### config.mk
export PLATFORM = ihp-sg13g2
export DESIGN_NAME = dmem_arbiter
export DESIGN_NICKNAME = d
export VERILOG_FILES = /design/src/rtl/dmem_arbiter.sv
export SDC_FILE = /design/constraint.sdc
export NUM_CORES = 1
export LEC_CHECK = 0
export BUFFER_PORTS_ARGS = -buffer_cell sg13g2_buf_2
export CAP_MARGIN = 20
export CORE_MARGIN = 18
export CORE_UTILIZATION = 27
export CTS_CLUSTER_DIAMETER = 100
export CTS_CLUSTER_SIZE = 4
export DETAILED_ROUTE_END_ITERATION = 12
export PLACE_DENSITY = 0.82
export SLEW_MARGIN = 20
export SYNTH_ARGS = -nofsm -noshare
export SYNTH_HDL_FRONTEND = slang
export SYNTH_SLANG_ARGS = --single-unit
### constraint.sdc
create_clock -name clock -period 1.1 [get_ports clock]
set_clock_uncertainty 0.15 [all_clocks]
set_input_delay 0.055 -clock clock [delete_from_list [all_inputs] [get_ports clock]]
set_output_delay 0.055 -clock clock [all_outputs]
set_load 0.005 [all_outputs]
### src/rtl/dmem_arbiter.sv
// dmem_arbiter: shares the single-port data RAM between the CPU and the
// read-only display requester. The CPU has priority. A display request that
// has been denied MAX_WAIT consecutive times is forced through, and the CPU is
// stalled for that one cycle.
//
// owner_q state | meaning
// --------------+---------------------------------------------------------
// OWN_NONE      | no read issued last cycle (idle, store, or reset)
// OWN_CPU       | CPU load issued last cycle; ram_dataOut is the CPU's data
// OWN_VGA       | display read issued last cycle; vga_valid pulses now
module dmem_arbiter #(
    parameter int ADDR_W   = 12,
    parameter int DATA_W   = 32,
    parameter int MAX_WAIT = 4
) (
    input  logic              clock,
    input  logic              reset,
    input  logic              cpu_req,
    input  logic              cpu_wEn,
    input  logic [ADDR_W-1:0] cpu_addr,
    input  logic [DATA_W-1:0] cpu_dataIn,
    output logic [DATA_W-1:0] cpu_dataOut,
    output logic              cpu_stall,
    input  logic              vga_req,
    input  logic [ADDR_W-1:0] vga_addr,
    output logic              vga_gnt,
    output logic              vga_valid,
    output logic [DATA_W-1:0] vga_data,
    output logic              ram_wEn,
    output logic [ADDR_W-1:0] ram_addr,
    output logic [DATA_W-1:0] ram_dataIn,
    input  logic [DATA_W-1:0] ram_dataOut
);

    typedef enum logic [1:0] {
        OWN_NONE = 2'd0,
        OWN_CPU  = 2'd1,
        OWN_VGA  = 2'd2
    } owner_t;

    localparam logic [3:0] WAIT_LIMIT = 4'(MAX_WAIT);

    logic [3:0] wait_cnt;
    owner_t     owner_q;
    logic       force_slot;
    logic       vga_sel;
    logic       cpu_sel;

    // Grant decision; reset blocks both grants so nothing reaches the RAM.
    always_comb begin
        force_slot = vga_req & (wait_cnt == WAIT_LIMIT);
        vga_sel    = ~reset & vga_req & (~cpu_req | force_slot);
        cpu_sel    = ~reset & cpu_req & ~vga_sel;
    end

    // RAM drive and handshake outputs; the display path never writes, so a
    // store losing to a forced slot is simply stalled and retried.
    always_comb begin
        ram_addr    = vga_sel ? vga_addr : cpu_addr;
        ram_wEn     = cpu_sel & cpu_wEn;
        ram_dataIn  = cpu_dataIn;
        cpu_stall   = cpu_req & vga_sel;
        vga_gnt     = vga_sel;
        cpu_dataOut = ram_dataOut;
        vga_data    = ram_dataOut;
        // Gated by reset so a read pending when reset hits never pulses.
        vga_valid   = ~reset & (owner_q == OWN_VGA);
    end

    // Starvation counter and return-path owner tracking.
    always_ff @(posedge clock) begin
        if (reset) begin
            wait_cnt <= 4'd0;
            owner_q  <= OWN_NONE;
        end else begin
            if (vga_sel || !vga_req) begin
                wait_cnt <= 4'd0;
            end else if (wait_cnt != WAIT_LIMIT) begin
                wait_cnt <= wait_cnt + 4'd1;
            end

            if (vga_sel) begin
                owner_q <= OWN_VGA;
            end else if (cpu_sel && !cpu_wEn) begin
                owner_q <= OWN_CPU;
            end else begin
                owner_q <= OWN_NONE;
            end
        end
    end

endmodule

==> reports/qor.yml, run 1 <==
pwr:
  pwr-share-clk_pct: 19.8
  pwr-share-comb_pct: 41.1
  peakVddDrop_v: 0.00221
  seqPwrFrac_pct: 39.2
  p_sw_share_pct: 20.2
  cellLeakagePower_nw: 210
  power.density_nw_per_um2: 303
  internal_power_w: 0.000615
  p_sw_w: 0.000156
cts:
  cts_max_path_buffers: 2
  cts.htree.levels: 1
  cts_tree: "built"
  clkSlewWorstSetupHoldPaths_ps: 30
  numCtsBuffers: 3
  clockRootBuffer: "buf_4"
  worstSkewPairLatency_ps: 160
  cts.sinks: 6
routing:
  dr.pass1.iters: 4
  wl_microns: 6800
  wl_per_cell_microns: 39.3
  route.detailed.drc: 0
  drt_first_iter_violations: 44
  ant_nets: 0
  vias_per_cell: 4.92
  num_vias: 851
finish:
  fin_nets: 268
  syn_to_final_growth_pct: 66.7
  mostFrequentLayoutCell: "dlygate4sd3_1"
  drive_gt1_share_pct: 35.8
  fin_util_pct: 47.4
  antenna_cells: 0
  final_cell_mix: "dlygate4sd3_1, buf_2, mux2_1"
grt:
  grtUsagemetal4_pct: 0.0390
  gr-usage-all-layers_pct: 6.82
  busiest_layer: "Metal2"
  antenna_found_initial: 0
  use_metal3_pct: 9.47
  grt.metal2_usage_pct: 19.1
  grt_pass1_wl_microns: 8970
  grt_max_degree: 9
  grt_overflow: 0
  grt_pass1_vias: 894
sta:
  max_slew_margin_pct: 95.0
  report.final.slew_viol_count: 0
  hold_violations: 0
  timing.fmax_ghz: 0.809
  hold_ws_ps: 152
  period_share_pct: 112
  postLayoutSetupSlackWorst_ps: -136
  worst_pin_slew_ps: 126
  finalSetupViolCount: 15
  finalSetupTns_ps: -1560
  rsz0062_at_grt: "true"
  drv_fanout: 0
  min_period_ps: 1240
yosys:
  ys_types: 18
  synth_seq_cells: 6
  synthCells: 140
  syn_area_sq_um: 1530
  syn_area_per_cell_sq_um: 10.9
  synth_warnings: 1
  seq_area_frac_synth_pct: 19.2
min_path:
  min_path_type: "input pin to output port"
  hold_path_end: "ram_wEn"
  hp-start: "reset"
  hold_depth: 3
worst_setup_path:
  cp-start-kind: "flop"
  critPathArrivalTime_ps: 1030
  r2r-end: "owner_q[0]"
  end_kind: "output port"
  cp.required_ps: 890
  r2r_cells: 7
  r2r_setup_slack_ps: 40
  path_class: "flop to output port"
  path_max_fanout: 8
  r2r-start: "wait_cnt[2]"
place:
  port_buffers: 44
  dpl.hpwl_microns: 2650
  finalWeightedCongestion: 0.491
die:
  num_io_pins: 205
  core_area_sq_um: 5380
  die_y_microns: 111
  start_util_pct: 28.4
  die_area_sq_um: 12400
  taps: 0
  std_cell_rows: 19
  die_x_microns: 111
run_status:
  violations: "negative setup slack"
  outcome: "finished, violations left"
flow_run:
  cap_violations: 0
[kinds of logic after synthesis]
group,Yosys count,synth area share (%)
buffers and inverters,101,51.2
and+or+nand+nor,16,11.0
muxes,12,14.3
other,1,0.475
xor gates and xnor gates,3,2.85
DFF,6,19.2
AOI/OAI and AO/OA,1,0.950
[worst max-delay path, cell delays in order, from the launching register on]
cell	delay, ps
dfrbpq_2	190
nor2b_2	110
a21oi_2	80
nor2b_2	120
buf_8	120
mux2_1	160
buf_2	90
[cell type report]
cell class / instances / area (sq um)
inverters: 3 / 16.3
multi-input cells: 32 / 455
fillers: 306 / 2830
clock buffers: 3 / 43.5
repair buffers: 123 / 1690
tie cells: 6 / 43.5
flip-flops and latches: 6 / 296
[what timing repair did]
| item | in CTS | in global routing |
|---|---|---|
| gates cloned | 0 | 0 |
| resized for setup | 7 | 7 |
| hold endpoints to repair | 100 | 0 |
| hold buffers | 68 | 0 |
| endpoints found under the setup margin | 14 | 21 |
| pin swaps | 2 | 4 |
| setup buffers | 8 | 0 |
[sequential cells by signal, summed over array words and instances (netlist names)]
name and flops:
wait_cnt 4, owner_q 2
[metrics by stage]
stage	instances	setup WS (ps)	total power, W	instance area, sq um
floorplan	145	145	0.000437	1560
global placement	97	55.0	0.000415	1260
detailed placement	97	8.56	0.000418	1260
CTS	176	-105	0.000760	2510
global route	173	-202	0.000805	2550
finish	173	-136	0.000771	2550
[how the worst max path moves through the flow]
stage / cells after the start / slack, ps / end / from
4_1_cts: 6 / -110 / ram_addr[0] / wait_cnt[2]
6_report: 6 / -140 / ram_addr[1] / wait_cnt[2]
3_5_place_dp: 6 / 9 / ram_addr[5] / wait_cnt[3]
5_1_grt: 6 / -200 / ram_addr[1] / wait_cnt[2]
2_1_floorplan: 6 / 150 / ram_addr[2] / wait_cnt[2]
3_3_place_gp: 6 / 50 / ram_addr[7] / wait_cnt[3]
[power by group through the flow]
stage	clock [W]	sequential, W	combinational (W)
6_report	0.000153	0.000302	0.000317
5_1_grt	0.000167	0.000302	0.000336
4_1_cts	0.000153	0.000302	0.000305
3_5_place_dp	0	0.000305	0.000114
3_3_place_gp	0	0.000304	0.000111
2_1_floorplan	0	0.000305	0.000133
[metal layers]
metal	up-vias	wire, microns
Metal1	405	-
Metal2	430	3990
Metal3	16	2710
Metal4	0	96
Metal5	-	0
[cells in the mapped netlist, drive strengths merged]
library cell,n,share of area [%]
nor2b,4,3.1
nor2,5,2.4
nor4,2,2.9
a21oi,1,0.95
and2,1,0.59
buf,98,50
mux2,12,14
tiehi,1,0.48
dfrbpq,6,19
nand2,2,0.95
xnor2,1,0.95
nor3,1,0.59
xor2,2,1.9
inv,3,1.1
nand3,1,0.59
Note: power is estimated with default switching activity, not from simulation.
==> run 2, diff against run 1 <==
--- a/constraint.sdc
+++ b/constraint.sdc
@@ -4,2 +4,2 @@
 set_output_delay 0.055 -clock clock [all_outputs]
-set_load 0.005 [all_outputs]
+set_load 0.01 [all_outputs]
==> run 2 against run 1 <==
Compared with the run above: the flow still finishes with violations (negative setup slack); wire length grew 0.79%; global-route usage is essentially flat; worst setup slack lost 11 ps; combinational power grew 13%; count of clock-buffer cells in the layout is the same; maximum frequency shrank 0.89%; non-clock buffer count grew 1; sequential share of layout area shrank 0.12 points; flip-flop and latch count is the same; die area is the same; critical endpoint is now ram_addr[8]; largest power group unchanged.
==> reports/qor.yml, run 2 (same netlist as run 1, synthesis figures left out) <==
finish:
  final_cell_mix: "dlygate4sd3_1, buf_2, mux2_1"
  fin_nets: 269
  drive_gt1_share_pct: 35.1
  largest_reg_flops: 4
  largest-register: "wait_cnt"
  antenna_cells: 0
  syn_to_final_growth_pct: 68.5
  top_regs: "wait_cnt x4, owner_q x2"
  mostFrequentLayoutCell: "dlygate4sd3_1"
  fin_util_pct: 47.9
  n_fill_cell: 305
pwr:
  cellLeakagePower_nw: 209
  pwr-share-clk_pct: 18.7
  p_sw_share_pct: 23.7
  peakVddDrop_v: 0.00361
  p_sw_w: 0.000192
  power.density_nw_per_um2: 315
  internal_power_w: 0.000618
  seqPwrFrac_pct: 37.3
  pwr-share-comb_pct: 44.1
worst_setup_path:
  path_max_fanout: 8
  r2r_cells: 7
  critPathCapture: "ram_addr[8]"
  r2r_setup_slack_ps: 30
  critPathArrivalTime_ps: 1040
  r2r-start: "wait_cnt[2]"
  path_class: "flop to output port"
  crit_path_start: "wait_cnt[2]"
  path_depth: 6
  crit_slowest_cell: "dfrbpq_2"
  cp.required_ps: 890
  r2r-end: "owner_q[0]"
  cp-start-kind: "flop"
  critPathMostFrequentCell: "nor2b_2"
  crit_path_max_incr_delay_ps: 190
  crit_chain: "nor2b_2, a21oi_2, nor2b_2, buf_8, mux2_1, buf_2"
  crit_buf_inv: 2
  cp_top_family: "simple AND/OR/NAND/NOR gates"
  end_kind: "output port"
routing:
  ant_nets: 0
  vias_per_cell: 5.07
  drt_first_iter_violations: 36
  wl_microns: 6850
  dr.pass1.iters: 4
  wl_per_cell_microns: 39.4
  num_vias: 882
  route.detailed.drc: 0
die:
  start_util_pct: 28.4
  std_cell_rows: 19
  core_area_sq_um: 5380
  num_io_pins: 205
  die_x_microns: 111
  die_area_sq_um: 12400
  taps: 0
  die_y_microns: 111
cts:
  worstSkewPairLatency_ps: 160
  cts_tree: "built"
  cts_max_path_buffers: 2
  cts.sinks: 6
  clockRootBuffer: "buf_4"
  cts.htree.levels: 1
  clkSlewWorstSetupHoldPaths_ps: 30
  numCtsBuffers: 3
grt:
  grt_max_degree: 9
  gr-usage-all-layers_pct: 6.81
  grt_pass1_wl_microns: 8830
  antenna_found_initial: 0
  grt_pass1_vias: 889
  grt_overflow: 0
flow_run:
  cap_violations: 0
place:
  dp_slack_ps: -3.47
  finalWeightedCongestion: 0.491
  dpl.hpwl_microns: 2660
  port_buffers: 44
sta:
  rsz0062_at_grt: "true"
  worst_pin_slew_ps: 135
  postLayoutSetupSlackWorst_ps: -147
  finalSetupViolCount: 15
  hold_violations: 0
  timing.fmax_ghz: 0.802
  report.final.slew_viol_count: 0
  min_period_ps: 1250
  drv_fanout: 0
  period_share_pct: 113
  max_slew_margin_pct: 94.6
  hold_ws_ps: 166
run_status:
  outcome: "finished, violations left"
  violations: "negative setup slack"
min_path:
  min_path_type: "input pin to output port"
==> run 2: changes by cell type in the layout (fill, tap and decap cells not counted), sizes merged <==
cell  before  now
buf       58   59
==> run 2: repair_timing <==
action	in CTS	in global routing
endpoints found under the setup margin	15	21
gates resized for setup	6	8
setup buffers	8	1
endpoints found under the hold margin	101	0
hold buffers	68	0
pin swaps	4	1
==> run 2: layout make-up <==
class	count	area (sq um)	area share (%)
timing repair buffer	124	1720	66.8
clock buffer	3	43.5	1.69
multi-input combinational	32	455	17.7
tie	6	43.5	1.69
sequential	6	296	11.5
inverter	3	16.3	0.634
==> run 2: routing by layer <==
| layer | wire length, microns | vias up | global-route usage, % |
|---|---|---|---|
| Metal4 | 76 | 2 | 0.0390 |
| Metal3 | 2710 | 26 | 9.53 |
| Metal1 | - | 409 | - |
| Metal2 | 4050 | 445 | 18.9 |
| Metal5 | 14 | - | 0 |
==> run 2: how the worst min path moves through the flow <==
| stage | startpoint | end | slack [ps] | cells past startpoint |
|---|---|---|---|---|
| finish | reset | ram_wEn | 170 | 3 |
| global route | reset | ram_wEn | 180 | 3 |
| CTS | reset | ram_wEn | 160 | 3 |
| detailed placement | cpu_dataIn[23] | ram_dataIn[23] | -40 | 0 |
| global placement | cpu_dataIn[23] | ram_dataIn[23] | -40 | 0 |
| floorplan | cpu_wEn | owner_q[0] | -40 | 1 |
==> run 2: stage by stage <==
stage                     setup TNS, ps  area, sq um  total power, W  cells
after CTS                         -1400         2510        0.000801    176
after global routing              -2880         2570        0.000852    174
after floorplan                       0         1560        0.000476    145
after detailed placement          -3.47         1260        0.000424     97
after global placement                0         1260        0.000422     97
final                             -1770         2570        0.000811    174
==> run 2: power groups by stage <==
stage               Sequential, W  Combinational [W]  Clock (W)
floorplan                0.000305           0.000171          0
global placement         0.000304           0.000118          0
detailed placement       0.000305           0.000120          0
CTS                      0.000302           0.000343   0.000156
global route             0.000302           0.000377   0.000172
finish                   0.000302           0.000357   0.000151
==> run 2: worst reg2reg max path, delay by kind of cell, from the launching register on <==
kind	cells	stage delay (ps)
simple gates	3	270
buf+inv	3	240
flops	1	190
compound gates	1	80
==> run 3, diff against run 2 <==
- CORE_MARGIN: 18 -> 25
==> run 3 against run 2 <==
Compared with the run above: the run still ends with negative setup slack unresolved; critical path depth did not move; hold slack worse by 150 ps; via count down 7.1%; first-iteration DRC count rose by 28%; core utilization shrank 2.0 points; wire length grew 10%; count of clock-buffer cells in the layout is the same; largest power group unchanged; highest routed layer is now Metal4.
==> reports/qor.yml, run 3 (same netlist as run 1, synthesis figures left out) <==
run_status:
  outcome: "finished, violations left"
  violations: "negative setup slack"
grt:
  grt_max_degree: 9
  gr-usage-all-layers_pct: 6.04
  grt_pass1_vias: 893
  antenna_found_initial: 0
  grt_pass1_wl_microns: 9560
  grt_overflow: 0
routing:
  dr.pass1.iters: 3
  route.detailed.drc: 0
  wl_microns: 7550
  drt_first_iter_violations: 46
  wl_per_cell_microns: 44.4
  num_vias: 819
  ant_nets: 0
  vias_per_cell: 4.82
finish:
  largest_reg_flops: 4
  syn_to_final_growth_pct: 60.3
  largest-register: "wait_cnt"
  drive_gt1_share_pct: 34.1
  mostFrequentLayoutCell: "dlygate4sd3_1"
  antenna_cells: 0
  fin_cells: 170
  top_regs: "wait_cnt x4, owner_q x2"
  fin_nets: 265
  final_cell_mix: "dlygate4sd3_1, buf_2, mux2_1"
sta:
  finalSetupViolCount: 14
  max_slew_margin_pct: 94.7
  min_period_ps: 1190
  timing.fmax_ghz: 0.842
  drv_fanout: 0
  hold_violations: 0
  postLayoutSetupSlackWorst_ps: -88.0
  rsz0062_at_grt: "true"
  report.final.slew_viol_count: 0
  period_share_pct: 108
  worst_pin_slew_ps: 133
die:
  die_x_microns: 125
  std_cell_rows: 19
  start_util_pct: 28.6
  core_area_sq_um: 5340
  die_area_sq_um: 15700
  num_io_pins: 205
  die_y_microns: 125
  taps: 0
pwr:
  p_sw_share_pct: 24.1
  cellLeakagePower_nw: 210
  pwr-share-clk_pct: 19.1
  pwr-share-comb_pct: 43.1
  power.density_nw_per_um2: 326
  seqPwrFrac_pct: 37.8
  internal_power_w: 0.000606
  p_sw_w: 0.000193
  peakVddDrop_v: 0.00197
worst_setup_path:
  cp.required_ps: 890
  crit_path_max_incr_delay_ps: 180
  critPathArrivalTime_ps: 980
  path_class: "flop to output port"
  end_kind: "output port"
  critPathMostFrequentCell: "nor2b_2"
  crit_slowest_cell: "dfrbpq_2"
  cp-start-kind: "flop"
  path_max_fanout: 8
  crit_chain: "nor2b_2, a21oi_2, nor2b_2, buf_8, mux2_1, buf_2"
place:
  finalWeightedCongestion: 0.453
  dpl.hpwl_microns: 3170
  post-place-cells: 96
  port_buffers: 44
  dp_slack_ps: 28.7
cts:
  cts_tree: "built"
  cts.sinks: 6
  numCtsBuffers: 3
  clkSlewWorstSetupHoldPaths_ps: 30
  cts_max_path_buffers: 2
  clockRootBuffer: "buf_4"
  worstSkewPairLatency_ps: 160
  cts.htree.levels: 1
min_path:
  min_path_type: "input pin to flop"
flow_run:
  cap_violations: 0
## run 3: through the flow
step | cell area, sq um | power [W] | TNS, ps | util, % | hold slack (ps)
CTS | 2440 | 0.000804 | -1120 | 45.7 | 11.4
floorplan | 1560 | 0.000476 | 0 | - | -37.4
global route | 2450 | 0.000833 | -1660 | 45.8 | 37.1
global placement | 1250 | 0.000422 | 0 | 23.4 | -40.0
detailed placement | 1250 | 0.000426 | 0 | 23.4 | -40.0
finish | 2450 | 0.000799 | -971 | 45.8 | 15.7
## run 3: layout make-up
type	instances	area, sq um
multi-input cells	32	448
clock buffers	3	43.5
tie cells	6	43.5
repair buffers	120	1600
inverters	3	16.3
fillers	319	2890
flip-flops and latches	6	298
## run 3: worst paths after layout
path                from     endpoint  slack [ps]  cells after the start
max          wait_cnt[2]  ram_addr[7]         -90                      6
min                reset  wait_cnt[0]          20                      4
max reg2reg  wait_cnt[2]   owner_q[0]         140                      6
min reg2reg  wait_cnt[3]  wait_cnt[3]         200                      2
## run 3: critical path: cells and delay by family, from the launching register on
kind            cells  cell delay, ps
compound gates      1              70
flops               1             180
simple gates        2             210
mux                 1             170
buf+inv             2             200
## run 3: power groups by stage
stage	logic, W	clock network [W]	registers, W
after floorplan	0.000171	0	0.000305
after global placement	0.000118	0	0.000304
after detailed placement	0.000122	0	0.000305
after CTS	0.000345	0.000157	0.000302
after global routing	0.000364	0.000167	0.000302
final	0.000344	0.000152	0.000302
## run 3: per-layer routing
layer | wire length, microns | GRT usage [%] | up-vias
Metal5 | 0 | 0 | -
Metal4 | 28 | 0.118 | 0
Metal3 | 2620 | 7.77 | 14
Metal2 | 4900 | 17.4 | 406
Metal1 | - | - | 399
## run 3: repair_timing
item	in CTS	in global routing
setup endpoints to repair	14	14
hold endpoints to repair	98	0
gates resized for setup	4	1
hold buffers	68	0
setup buffers	2	1
pin swaps	0	0
